File: src/rtl/epass_reader_if.sv
// Signal bundle between the E-pass reader and its surroundings:
// the serial line from the RFID transceiver, the acknowledge from the
// ETC controller, and the published verdict.
interface epass_reader_if;
    logic        rx;
    logic        clear;
    logic [1:0]  valid_Epass;
    logic [31:0] tag_id;
    logic        result_stb;

    // Reader side: consumes the line and the acknowledge, drives the verdict.
    modport slave (
        input  rx,
        input  clear,
        output valid_Epass,
        output tag_id,
        output result_stb
    );

    // Environment side: drives the line and the acknowledge, observes the verdict.
    modport master (
        output rx,
        output clear,
        input  valid_Epass,
        input  tag_id,
        input  result_stb
    );
endinterface

File: src/rtl/epass_reader.sv
// E-pass tag reader: 8N1 UART receiver, 8-byte frame parser with XOR
// checksum, toll comparison and a held, acknowledgeable verdict.
module epass_reader #(
    parameter int SYS_FREQ     = 50000000,
    parameter int BAUD         = 9600,
    parameter int TOLL         = 20,
    parameter int TIMEOUT_BITS = 20,
    parameter int HOLD_CYCLES  = 100000000
) (
    input  logic          clk,
    input  logic          reset,
    epass_reader_if.slave bus
);
    localparam int CLKS_PER_BIT = SYS_FREQ / BAUD;
    localparam int BAUD_W       = $clog2(CLKS_PER_BIT);
    localparam int TO_CYCLES    = TIMEOUT_BITS * CLKS_PER_BIT;
    localparam int TO_W         = $clog2(TO_CYCLES + 1);
    localparam int HOLD_W       = $clog2(HOLD_CYCLES + 1);

    localparam logic [BAUD_W-1:0] BAUD_HALF = BAUD_W'(CLKS_PER_BIT / 2 - 1);
    localparam logic [BAUD_W-1:0] BAUD_LAST = BAUD_W'(CLKS_PER_BIT - 1);
    localparam logic [TO_W-1:0]   TO_LIMIT  = TO_W'(TO_CYCLES);
    localparam logic [HOLD_W-1:0] HOLD_LAST = HOLD_W'(HOLD_CYCLES - 1);
    localparam logic [7:0]        TOLL_B    = 8'(TOLL);

    localparam logic [7:0] STX = 8'h02;
    localparam logic [7:0] ETX = 8'h03;

    localparam logic [1:0] V_NONE = 2'b00;
    localparam logic [1:0] V_PAID = 2'b01;
    localparam logic [1:0] V_LOW  = 2'b10;
    localparam logic [1:0] V_ERR  = 2'b11;

    typedef enum logic [1:0] {U_IDLE, U_START, U_DATA, U_STOP} uart_state_t;
    typedef enum logic [2:0] {P_HUNT, P_ID, P_BAL, P_CHK, P_ETX} parse_state_t;

    // Paid/low-balance decision for a frame whose checksum and ETX are good.
    function automatic logic [1:0] balance_verdict(input logic [7:0] bal);
        if (bal >= TOLL_B) begin
            balance_verdict = V_PAID;
        end else begin
            balance_verdict = V_LOW;
        end
    endfunction

    // ---------------- UART receiver ----------------
    logic              r_rx_meta;
    logic              r_rx_sync;
    logic              r_rx_prev;
    uart_state_t       r_u_state;
    uart_state_t       w_u_next;
    logic              w_sample;
    logic              w_fall;
    logic [BAUD_W-1:0] r_baud_cnt;
    logic [2:0]        r_bit_idx;
    logic [7:0]        r_shift;
    logic              r_byte_valid;
    logic              r_ferr;

    assign w_fall = r_rx_prev & ~r_rx_sync;

    // Two-flop synchroniser for the asynchronous line plus a delayed copy for edge detection.
    always_ff @(posedge clk) begin
        if (reset) begin
            r_rx_meta <= 1'b1;
            r_rx_sync <= 1'b1;
            r_rx_prev <= 1'b1;
        end else begin
            r_rx_meta <= bus.rx;
            r_rx_sync <= r_rx_meta;
            r_rx_prev <= r_rx_sync;
        end
    end

    // UART state register.
    always_ff @(posedge clk) begin
        if (reset) begin
            r_u_state <= U_IDLE;
        end else begin
            r_u_state <= w_u_next;
        end
    end

    // UART next state and the per-bit sampling strobe.
    always_comb begin
        w_u_next = r_u_state;
        w_sample = 1'b0;
        case (r_u_state)
            U_IDLE: begin
                if (w_fall) begin
                    w_u_next = U_START;
                end else begin
                    w_u_next = U_IDLE;
                end
            end
            U_START: begin
                if (r_baud_cnt == BAUD_HALF) begin
                    w_sample = 1'b1;
                    // A start bit that is high again at its midpoint was a glitch.
                    if (r_rx_sync) begin
                        w_u_next = U_IDLE;
                    end else begin
                        w_u_next = U_DATA;
                    end
                end else begin
                    w_u_next = U_START;
                end
            end
            U_DATA: begin
                if (r_baud_cnt == BAUD_LAST) begin
                    w_sample = 1'b1;
                    if (r_bit_idx == 3'd7) begin
                        w_u_next = U_STOP;
                    end else begin
                        w_u_next = U_DATA;
                    end
                end else begin
                    w_u_next = U_DATA;
                end
            end
            U_STOP: begin
                if (r_baud_cnt == BAUD_LAST) begin
                    w_sample = 1'b1;
                    w_u_next = U_IDLE;
                end else begin
                    w_u_next = U_STOP;
                end
            end
            default: begin
                w_u_next = U_IDLE;
            end
        endcase
    end

    // Baud timing, bit shifting and byte/framing-error pulses.
    always_ff @(posedge clk) begin
        if (reset) begin
            r_baud_cnt   <= '0;
            r_bit_idx    <= 3'd0;
            r_shift      <= 8'h00;
            r_byte_valid <= 1'b0;
            r_ferr       <= 1'b0;
        end else begin
            r_byte_valid <= 1'b0;
            r_ferr       <= 1'b0;
            if ((r_u_state == U_IDLE) || w_sample) begin
                r_baud_cnt <= '0;
            end else begin
                r_baud_cnt <= r_baud_cnt + BAUD_W'(1);
            end
            if (r_u_state == U_START) begin
                r_bit_idx <= 3'd0;
            end else if ((r_u_state == U_DATA) && w_sample) begin
                r_shift <= {r_rx_sync, r_shift[7:1]};
                if (r_bit_idx != 3'd7) begin
                    r_bit_idx <= r_bit_idx + 3'd1;
                end else begin
                    r_bit_idx <= r_bit_idx;
                end
            end else if ((r_u_state == U_STOP) && w_sample) begin
                r_byte_valid <= r_rx_sync;
                r_ferr       <= ~r_rx_sync;
            end else begin
                r_bit_idx <= r_bit_idx;
            end
        end
    end

    // ---------------- Frame parser ----------------
    parse_state_t    r_p_state;
    parse_state_t    w_p_next;
    logic [1:0]      r_idx;
    logic [1:0]      w_idx_next;
    logic [31:0]     r_id;
    logic [31:0]     w_id_next;
    logic [7:0]      r_bal;
    logic [7:0]      w_bal_next;
    logic [7:0]      r_acc;
    logic [7:0]      w_acc_next;
    logic            r_chk_ok;
    logic            w_chk_ok_next;
    logic [TO_W-1:0] r_to_cnt;
    logic            w_timeout;
    logic            w_pub;
    logic [1:0]      w_pub_code;
    logic            w_tag_load;

    assign w_timeout = (r_p_state != P_HUNT) && (r_to_cnt == TO_LIMIT) && !r_byte_valid;

    // Parser state and frame field registers.
    always_ff @(posedge clk) begin
        if (reset) begin
            r_p_state <= P_HUNT;
            r_idx     <= 2'd0;
            r_id      <= 32'h0000_0000;
            r_bal     <= 8'h00;
            r_acc     <= 8'h00;
            r_chk_ok  <= 1'b0;
        end else begin
            r_p_state <= w_p_next;
            r_idx     <= w_idx_next;
            r_id      <= w_id_next;
            r_bal     <= w_bal_next;
            r_acc     <= w_acc_next;
            r_chk_ok  <= w_chk_ok_next;
        end
    end

    // Inter-byte gap counter; idle in HUNT, restarted by every byte, saturating.
    always_ff @(posedge clk) begin
        if (reset) begin
            r_to_cnt <= '0;
        end else if ((r_p_state == P_HUNT) || r_byte_valid) begin
            r_to_cnt <= '0;
        end else if (r_to_cnt != TO_LIMIT) begin
            r_to_cnt <= r_to_cnt + TO_W'(1);
        end else begin
            r_to_cnt <= r_to_cnt;
        end
    end

    // Parser next state, field capture and verdict decision.
    always_comb begin
        w_p_next      = r_p_state;
        w_idx_next    = r_idx;
        w_id_next     = r_id;
        w_bal_next    = r_bal;
        w_acc_next    = r_acc;
        w_chk_ok_next = r_chk_ok;
        w_pub         = 1'b0;
        w_pub_code    = V_NONE;
        w_tag_load    = 1'b0;
        if ((r_p_state != P_HUNT) && (r_ferr || w_timeout)) begin
            w_pub      = 1'b1;
            w_pub_code = V_ERR;
            w_p_next   = P_HUNT;
        end else if (r_byte_valid) begin
            case (r_p_state)
                P_HUNT: begin
                    if (r_shift == STX) begin
                        w_p_next   = P_ID;
                        w_idx_next = 2'd0;
                        w_acc_next = 8'h00;
                    end else begin
                        w_p_next = P_HUNT;
                    end
                end
                P_ID: begin
                    if (r_shift == STX) begin
                        w_p_next   = P_ID;
                        w_idx_next = 2'd0;
                        w_acc_next = 8'h00;
                    end else begin
                        w_id_next  = {r_id[23:0], r_shift};
                        w_acc_next = r_acc ^ r_shift;
                        if (r_idx == 2'd3) begin
                            w_p_next = P_BAL;
                        end else begin
                            w_idx_next = r_idx + 2'd1;
                        end
                    end
                end
                P_BAL: begin
                    if (r_shift == STX) begin
                        w_p_next   = P_ID;
                        w_idx_next = 2'd0;
                        w_acc_next = 8'h00;
                    end else begin
                        w_bal_next = r_shift;
                        w_acc_next = r_acc ^ r_shift;
                        w_p_next   = P_CHK;
                    end
                end
                P_CHK: begin
                    // Any value, 0x02 included, is a legitimate checksum here.
                    w_chk_ok_next = (r_shift == r_acc);
                    w_p_next      = P_ETX;
                end
                P_ETX: begin
                    if (r_shift == STX) begin
                        w_p_next   = P_ID;
                        w_idx_next = 2'd0;
                        w_acc_next = 8'h00;
                    end else begin
                        w_pub    = 1'b1;
                        w_p_next = P_HUNT;
                        if ((r_shift == ETX) && r_chk_ok) begin
                            w_tag_load = 1'b1;
                            w_pub_code = balance_verdict(r_bal);
                        end else begin
                            w_pub_code = V_ERR;
                        end
                    end
                end
                default: begin
                    w_p_next = P_HUNT;
                end
            endcase
        end else begin
            w_p_next = r_p_state;
        end
    end

    // ---------------- Verdict publication and hold ----------------
    logic [1:0]        r_valid;
    logic [31:0]       r_tag;
    logic              r_stb;
    logic [HOLD_W-1:0] r_hold_cnt;

    // Publish verdicts; a new verdict beats clear, otherwise clear or hold expiry drop it.
    always_ff @(posedge clk) begin
        if (reset) begin
            r_valid    <= V_NONE;
            r_tag      <= 32'h0000_0000;
            r_stb      <= 1'b0;
            r_hold_cnt <= '0;
        end else begin
            r_stb <= w_pub;
            if (w_pub) begin
                r_valid    <= w_pub_code;
                r_hold_cnt <= '0;
                if (w_tag_load) begin
                    r_tag <= r_id;
                end else begin
                    r_tag <= r_tag;
                end
            end else if (r_valid != V_NONE) begin
                if (bus.clear || (r_hold_cnt == HOLD_LAST)) begin
                    r_valid    <= V_NONE;
                    r_hold_cnt <= '0;
                end else begin
                    r_hold_cnt <= r_hold_cnt + HOLD_W'(1);
                end
            end else begin
                r_hold_cnt <= '0;
            end
        end
    end

    assign bus.valid_Epass = r_valid;
    assign bus.tag_id      = r_tag;
    assign bus.result_stb  = r_stb;

endmodule

File: src/flat_wrapper.sv
// flat-port wrapper written by rule: the top's interface ports become plain ports
module epass_reader_flat 
#(
    parameter int SYS_FREQ     = 50000000,
    parameter int BAUD         = 9600,
    parameter int TOLL         = 20,
    parameter int TIMEOUT_BITS = 20,
    parameter int HOLD_CYCLES  = 100000000
)
  (clk, reset, bus_rx, bus_clear, bus_valid_Epass, bus_tag_id, bus_result_stb);
  epass_reader_if bus_i ();
  input  logic clk;
  input  logic reset;
  input wire logic [$bits(bus_i.rx)-1:0] bus_rx;
  input wire logic [$bits(bus_i.clear)-1:0] bus_clear;
  output wire logic [$bits(bus_i.valid_Epass)-1:0] bus_valid_Epass;
  output wire logic [$bits(bus_i.tag_id)-1:0] bus_tag_id;
  output wire logic [$bits(bus_i.result_stb)-1:0] bus_result_stb;
  assign bus_i.rx = bus_rx;
  assign bus_i.clear = bus_clear;
  assign bus_valid_Epass = bus_i.valid_Epass;
  assign bus_tag_id = bus_i.tag_id;
  assign bus_result_stb = bus_i.result_stb;
  epass_reader #(.SYS_FREQ(SYS_FREQ), .BAUD(BAUD), .TOLL(TOLL), .TIMEOUT_BITS(TIMEOUT_BITS), .HOLD_CYCLES(HOLD_CYCLES)) u_core (.clk(clk), .reset(reset), .bus(bus_i));
endmodule
File: config.mk
export PLATFORM = asap7
export DESIGN_NAME = epass_reader_flat
export DESIGN_NICKNAME = d
export VERILOG_FILES = /design/src/rtl/epass_reader_if.sv /design/src/rtl/epass_reader.sv /design/src/flat_wrapper.sv
export SDC_FILE = /design/constraint.sdc
export NUM_CORES = 1
export LEC_CHECK = 0
export ABC_AREA = 1
export BUFFER_PORTS_ARGS = -buffer_cell BUFx2_ASAP7_75t_R
export CAP_MARGIN = 20
export CORE_MARGIN = 1
export CORE_UTILIZATION = 50
export CORNER = WC
export CTS_CLUSTER_SIZE = 12
export DETAILED_ROUTE_END_ITERATION = 16
export PLACE_DENSITY = 0.69
export SYNTH_ARGS = -nofsm -noshare
export SYNTH_HDL_FRONTEND = slang
export SYNTH_SLANG_ARGS = --single-unit
File: constraint.sdc
# times in ps, capacitances in fF
create_clock -name clk -period 620 [get_ports clk]
set_input_delay 31 -clock clk [delete_from_list [all_inputs] [get_ports clk]]
set_output_delay 31 -clock clk [all_outputs]
set_load 10 [all_outputs]
==> results of run 1 <==
[state kept, by name, summed over array words and instances, names as in the netlist, 3 cells and up]
| register | cells |
|---|---|
| u_core.r_bal | 6 |
| u_core.r_to_cnt | 17 |
| u_core.r_bit_idx | 3 |
| u_core.r_baud_cnt | 13 |
| u_core.r_shift | 8 |
| u_core.r_p_state | 3 |
| u_core.r_id | 32 |
| u_core.r_acc | 8 |
| u_core.bus.tag_id | 32 |
| u_core.r_hold_cnt | 27 |
[layer usage]
layer | vias to the layer above | share of wire
M1 | 2997 | -
M2 | 3743 | 0.44
M3 | 158 | 0.50
M4 | 33 | 0.050
M5 | 0 | 0.017
M6 | 0 | 0
M7 | - | 0
[kinds of logic (layout without fill, tap and decap cells)]
logic type,count (synthesis),in the layout
XOR/XNOR,27,27
AO/OA/AOI/OAI,181,181
adder cells (fa/ha/maj),1,1
buffers and inverters,203,261
flip-flops,162,162
AND/OR/NAND/NOR,338,338
[worst paths after layout]
| kind | startpoint | end | slack [ps] | cells past startpoint |
|---|---|---|---|---|
| setup / recovery | u_core.r_shift[1]$_SDFFE_PP0P_ | u_core.bus.tag_id[24]$_SDFFE_PP0P_ | 85 | 8 |
| hold / removal | bus_clear | u_core.bus.valid_Epass[1]$_SDFFE_PP0P_ | 18 | 6 |
| setup reg to reg | u_core.r_shift[1]$_SDFFE_PP0P_ | u_core.bus.tag_id[24]$_SDFFE_PP0P_ | 85 | 8 |
| hold reg to reg | u_core.r_rx_meta$_SDFF_PP1_ | u_core.r_rx_sync$_SDFF_PP1_ | 68 | 1 |
[power by group through the flow]
stage | clock [mW] | combinational (mW) | sequential [mW]
3_5_place_dp | 0 | 0.00745 | 0.253
5_1_grt | 0.273 | 0.00852 | 0.244
3_3_place_gp | 0 | 0.00747 | 0.253
4_1_cts | 0.265 | 0.00823 | 0.245
2_1_floorplan | 0 | 0.00685 | 0.253
6_report | 0.261 | 0.00812 | 0.245
[layout by cell type (no fill, tap or decap), types with 5 or more instances in the layout]
master	count
AND2x2	27
AND3x1	28
AND4x1	8
AO21x1	18
AOI211x1	46
AOI21x1	60
BUFx10	16
BUFx2	58
BUFx24	5
DFFHQNx1	162
INVx1	162
INVx6	5
NAND2x1	55
NAND2x2	32
NAND3x1	44
NOR2x1	104
NOR3x1	9
OA21x2	26
OAI21x1	30
OR3x1	18
OR4x1	5
XNOR2x2	13
XOR2x2	14
[stage by stage]
step                      hold slack [ps]  setup WS (ps)  total power, mW  instances  instance area, um2
after global placement               67.9            103            0.261       1043                 125
after detailed placement             68.1           97.8            0.261       1043                 125
after global routing                 13.4           61.0            0.526       1084                 133
after CTS                            15.9           87.7            0.518       1084                 133
after floorplan                      47.4            144            0.260        912                 121
final                                18.0           85.4            0.514       1084                 133
[worst min-delay path, stage by stage]
cell     delay [ps]
BUFx2            19
BUFx2            24
BUFx2            25
AOI21x1          19
NAND2x1          30
OAI21x1          16
[cell type report]
type                    count  area, um2  share of cell area
repair buffers             64       4.87              0.0367
inverters                 165       7.26              0.0548
flip-flops and latches    162       47.2               0.356
multi-input cells         547       63.4               0.478
clock inverters             9      0.875             0.00660
clock buffers              23       5.67              0.0428
well taps                 114       3.32              0.0251
==> summary.txt, run 1 <==
Status = finished clean
YS warnings = 1
Async set-reset flop share out of synthesis = 0
Via density = 6.39
Most frequent CP cell = AOI21x1
FILL cells = 1228
Hold crit path type = input port to flop
Req. time, crit path = 730 ps
Clock buffer count from CTS = 17
Flop pwr share = 0.476
First-pass GRT wire length = 2970 um
Clk buf depth = 2
Cell chain of the critical path = INVx2, AND4x1, AOI21x1, NAND2x2, NOR2x2, BUFx2, NAND3x1, AOI21x1
Die H = 17.6 um
Combinational Power Share = 0.016
Main synth FF type = DFFHQNx1
Buffers on Ports = 38
Adder-cell share of the synthesized area = 0.00108
Post-Syn Nets = 916
Post-detail-place hpwl = 1220 um
H-tree depth = 4
DRT iter0 DRCs = 159
Tot GR Track Use = 0.0724
Top Usage Layer GRT = M2
IO Pins = 39
WL M3 = 862 um
Clock-pin slew on the worst setup and hold paths = 25 ps
Worst VDD drop = 1.82 mV
Mapped cell area = 121 um2
Routed M4 length = 86 um
Crit-path max FO = 19
Slew HR = 0.219
Post-CTS Setup Bufs = 0
ANT cells = 0
Worst setup EP type = flop
Main combinational cell family by area after synthesis = simple AND/OR/NAND/NOR gates
Drt total wl = 1740 um
Routability Congestion = 0.527
Count of different cell masters after synthesis = 32
Switching share of power = 0.205
GRT M4 Usage = 0.0219
Synth top cells by count = INVx1, DFFHQNx1, NOR2x1, AOI21x1, NAND2x1
Type of origin of the critical path = flop
Simple-gate share of the synthesized area = 0.296
Die area = 309 um2
Post-synthesis xor/xnor area fraction = 0.0356
# rows = 57
Post-route DRC violation count = 0
Psw = 0.106 mW
Clock sinks = 162
Root buf cell = BUFx4
Lkg Pwr = 1600 nW
Layout Skew = 8.80 ps
Die X = 17.6 um
Leading post-synthesis cells by cell area = DFFHQNx1, NOR2x1, AOI211x1
Proportion of layout cells with a drive suffix above 1 = 0.226
Kind of critical path = flop to flop
Endpoints failing setup = 0
Pin count of the biggest net entering global routing = 54
Resized Gates After CTS = 0
Final Hold Vio Count = 0
Vias = 6931
GRT Residual Overflow = 0
Hold Buf Count CTS = 9
Vias in the first global route = 6767
Initial Util = 0.507
Area leader, netlist = DFFHQNx1
Final net count = 961
Top-count cell post-synth = INVx1
TritonCTS clock tree = done
Yosys reg bits = 162
Core area = 239 um2
Sequential cell area fraction in the yosys report = 0.389
Drt wl/cell = 1.60 um
Crit path max-delay family = simple AND/OR/NAND/NOR gates
Worst-Margin Slew = 250 ps
RSZ-0062 raised after global routing = no
Setup TNS = 0 ps
Post-layout minimum cycle time = 535 ps
Power Dens Cells = 3880 nW/um2
Internal Pwr Total = 0.407 mW
Syn-to-layout area delta = 9.17%
M2 Usage GRT = 0.170
Slowest-stage cell, CP = DFFHQNx1
Post-Syn Instances = 912
Fin util = 0.554
Avg Cell Area, Syn = 0.133 um2
Worst skew pair latency = 126 ps
DRT M2 WL = 756 um
ANT nets after route = 0
Critical Path AT = 645 ps
Top cell type's share of synthesized area = 0.389
Pre-antenna DRT Iters = 3
Maxcap violations = 0
M3 global-route usage = 0.145
Max Fclk = 1870 MHz
Final Cycle Share = 0.862
Critical path buffer and inverter count = 2
Crit-path max cell delay = 106 ps
Compound-gate portion of the synthesized area = 0.189
Clock power frac = 0.508
Pins over their slew limit = 0
Power figures use the tool's default switching activity.
==> run 2, diff against run 1 <==
Settings changed: ABC_AREA 1 to unset, CTS_BUF_LIST set to BUFx8_ASAP7_75t_R.
==> run 2 against run 1 <==
Compared with the run above: sequential power is essentially flat; final area is 15% lower; sequential cell count did not move; non-clock buffer count shrank 10; critical endpoint is now u_core.r_hold_cnt[16]$_SDFF_PP0_; cell count fell by 14%; core utilization decreased by 2.9 points.
==> summary.txt, run 2 <==
Clock buffer count from CTS = 17 (unchanged)
Final net count = 817 (-15%)
Most common cell after layout, fill and taps aside = DFFHQNx1
Sequential cell area fraction in the yosys report = 0.434 (+0.0453)
Area leader, netlist = DFFHQNx1
Type of origin of the critical path = flop
Count of different cell masters after synthesis = 32 (unchanged)
Main synth FF type = DFFHQNx1
Buffers on Ports = 38 (unchanged)
Worst r2r path cells = 7 (-1)
IO Pins = 39 (unchanged)
Main combinational cell family by area after synthesis = simple AND/OR/NAND/NOR gates
Post-detail-place hpwl = 1110 um (-9.5%)
Setup TNS = 0 ps (unchanged)
Hold Crit Depth = 5 (-1)
Post-Syn Instances = 858 (-5.9%)
Final setup margin = 37.5 ps (-47.9 ps)
Clock sinks = 162 (unchanged)
Final std cells w/o fill = 934 (-14%)
First-pass GRT wire length = 2720 um (-8.3%)
Worst-Margin Slew = 248 ps (-1.97 ps)
# rows = 54 (-5.3%)
Slew HR = 0.225 (+0.00616)
Req. time, crit path = 703 ps (-27 ps)
Adder-cell share of the synthesized area = 0.00121 (+0.000126)
Root buf cell = BUFx8
Fin util = 0.525 (-0.0295)
Layout Skew = 7.05 ps (-1.75 ps)
Worst skew pair latency = 92 ps (-34 ps)
Post-layout minimum cycle time = 582 ps (+47.9 ps)
Leading post-synthesis cells by cell area = DFFHQNx1, NAND2x1, OA211x2
Endpoints failing setup = 0 (unchanged)
Reg2Reg Setup Slack = 38 ps (-48 ps)
Top cell type's share of synthesized area = 0.434 (+0.0453)
Kind of critical path = flop to flop
Proportion of layout cells with a drive suffix above 1 = 0.315 (+0.0890)
Hold crit path type = input port to flop
Synth top cells by count = DFFHQNx1, NAND2x1, BUFx2, INVx1, OA211x2
Placed insts = 897 (-14%)
Drt total wl = 1620 um (-6.6%)
Pin count of the biggest net entering global routing = 84 (+56%)
Post-synthesis xor/xnor area fraction = 0.0442 (+0.00858)
DP Worst Slack = 45.6 ps (-52.2 ps)
YS warnings = 1 (unchanged)
Tot GR Track Use = 0.0711 (-0.00138)
Clock-pin slew on the worst setup and hold paths = 26 ps (about the same)
Vias in the first global route = 6208 (-8.3%)
TritonCTS clock tree = done
Reg-to-Reg End = u_core.r_hold_cnt[16]$_SDFF_PP0_
Mapped cell area = 109 um2 (-10%)
Vias = 6428 (-7.3%)
Post-route DRC violation count = 0 (unchanged)
Status = finished clean
Pre-antenna DRT Iters = 4 (+1)
ANT cells = 0 (unchanged)
Hold Startpoint = bus_clear
Core area = 214 um2 (-11%)
RSZ-0062 raised after global routing = no
Top-count cell post-synth = DFFHQNx1
Initial Util = 0.508 (about the same)
FF-to-FF Start = u_core.r_hold_cnt[1]$_SDFF_PP0_
Async set-reset flop share out of synthesis = 0 (unchanged)
Avg Cell Area, Syn = 0.127 um2 (-4.8%)
H-tree depth = 4 (unchanged)
Yosys reg bits = 162 (unchanged)
Maxcap violations = 0 (unchanged)
Compound-gate portion of the synthesized area = 0.130 (-0.0593)
Via density = 6.88 (+7.6%)
Routability Congestion = 0.560 (+6.3%)
Commonest non-fill, non-tap cells in the layout = DFFHQNx1, NAND2x1, INVx1
Syn-to-layout area delta = 3.27%
Crit path launch = u_core.r_hold_cnt[1]$_SDFF_PP0_
Lkg Pwr = 1550 nW (-2.8%)
Post-CTS Setup Bufs = 0 (unchanged)
Worst VDD drop = 1.23 mV (-33%)
Power Dens Cells = 3910 nW/um2 (+0.93%)
Crit-path max FO = 27 (+8)
Die X = 16.8 um (-4.8%)
Sink of the worst hold path = u_core.bus.valid_Epass[1]$_SDFFE_PP0P_
Worst setup EP type = flop
Die area = 281 um2 (-9.3%)
Simple-gate share of the synthesized area = 0.267 (-0.0283)
DRT iter0 DRCs = 216 (+36%)
Die H = 16.8 um (-4.8%)
Drt wl/cell = 1.74 um (+8.4%)
Final Cycle Share = 0.940 (+0.0773)
Max Fclk = 1720 MHz (-8.2%)
Final Hold Vio Count = 0 (unchanged)
Post-Syn Nets = 862 (-5.9%)
Clk buf depth = 2 (unchanged)
ANT nets after route = 0 (unchanged)
Pins over their slew limit = 0 (unchanged)
Critical Path AT = 665 ps (+21 ps)
GRT Residual Overflow = 0 (unchanged)
run 2: cell types whose count changed in the layout (fill, tap and decap cells not counted), moves of 42 or more:
cell	previous run	this run
INVx1	162	106
AOI21x1	60	7
NAND3x1	44	2
NAND2x1	55	122
AOI211x1	46	2
NOR2x1	104	12
OA211x2	0	82
run 2: worst max-delay path by stage:
| stage | to | slack (ps) |
|---|---|---|
| 6_report | u_core.r_hold_cnt[16]$_SDFF_PP0_ | 38 |
| 5_1_grt | u_core.r_hold_cnt[16]$_SDFF_PP0_ | 30 |
| 4_1_cts | u_core.r_hold_cnt[16]$_SDFF_PP0_ | 44 |
| 3_5_place_dp | u_core.r_hold_cnt[22]$_SDFF_PP0_ | 46 |
| 3_3_place_gp | u_core.r_hold_cnt[22]$_SDFF_PP0_ | 52 |
| 2_1_floorplan | u_core.r_hold_cnt[22]$_SDFF_PP0_ | 49 |
run 2: report_power, final:
part	switching (mW)	total (mW)	internal, mW
sequential	0.000839	0.245	0.244
clock	0.0951	0.186	0.0905
combinational	0.00474	0.00861	0.00281
total	0.101	0.440	0.337
run 2: critical path, cell delays in order (launching register included):
cell,delay [ps]
DFFHQNx1,100
OR4x2,77
BUFx2,44
OR2x4,56
OR4x1,60
AND3x1,33
OA211x2,108
OA211x2,91
run 2: cells by family (layout without fill, tap and decap cells):
| family | after synthesis | count (layout) |
|---|---|---|
| AO/OA/AOI/OAI | 122 | 122 |
| XOR/XNOR | 30 | 30 |
| adder cells (fa/ha/maj) | 1 | 1 |
| buffers and inverters | 225 | 193 |
| flip-flops | 162 | 162 |
| AND/OR/NAND/NOR | 318 | 318 |
run 2: per-stage QoR:
step	hold slack [ps]	total power, mW	instance area [um2]
CTS	0.120	0.442	112
detailed placement	68.5	0.262	107
finish	7.67	0.440	112
global route	7.43	0.449	112
floorplan	47.4	0.262	109
global placement	68.1	0.262	107
run 2: layer usage:
metal / routed length [um] / GRT usage
M5: 29 / 0.0174
M7: 0 / 0
M3: 845 / 0.148
M6: 0 / 0
M4: 74 / 0.0214
M2: 672 / 0.159
run 2: final cells by class:
cell class / instances / area (um2)
flip-flops and latches: 162 / 47.2
clock inverters: 13 / 1.66
multi-input cells: 471 / 48.2
inverters: 107 / 4.69
fillers: 1024 / 102
repair buffers: 54 / 4.10
clock buffers: 19 / 3.32
well taps: 108 / 3.15
run 2: what timing repair did:
item | in CTS | in global routing
hold buffers | 4 | 1
setup endpoints to repair | 0 | 0
resized for setup | 0 | 0
hold endpoints to repair | 3 | 1
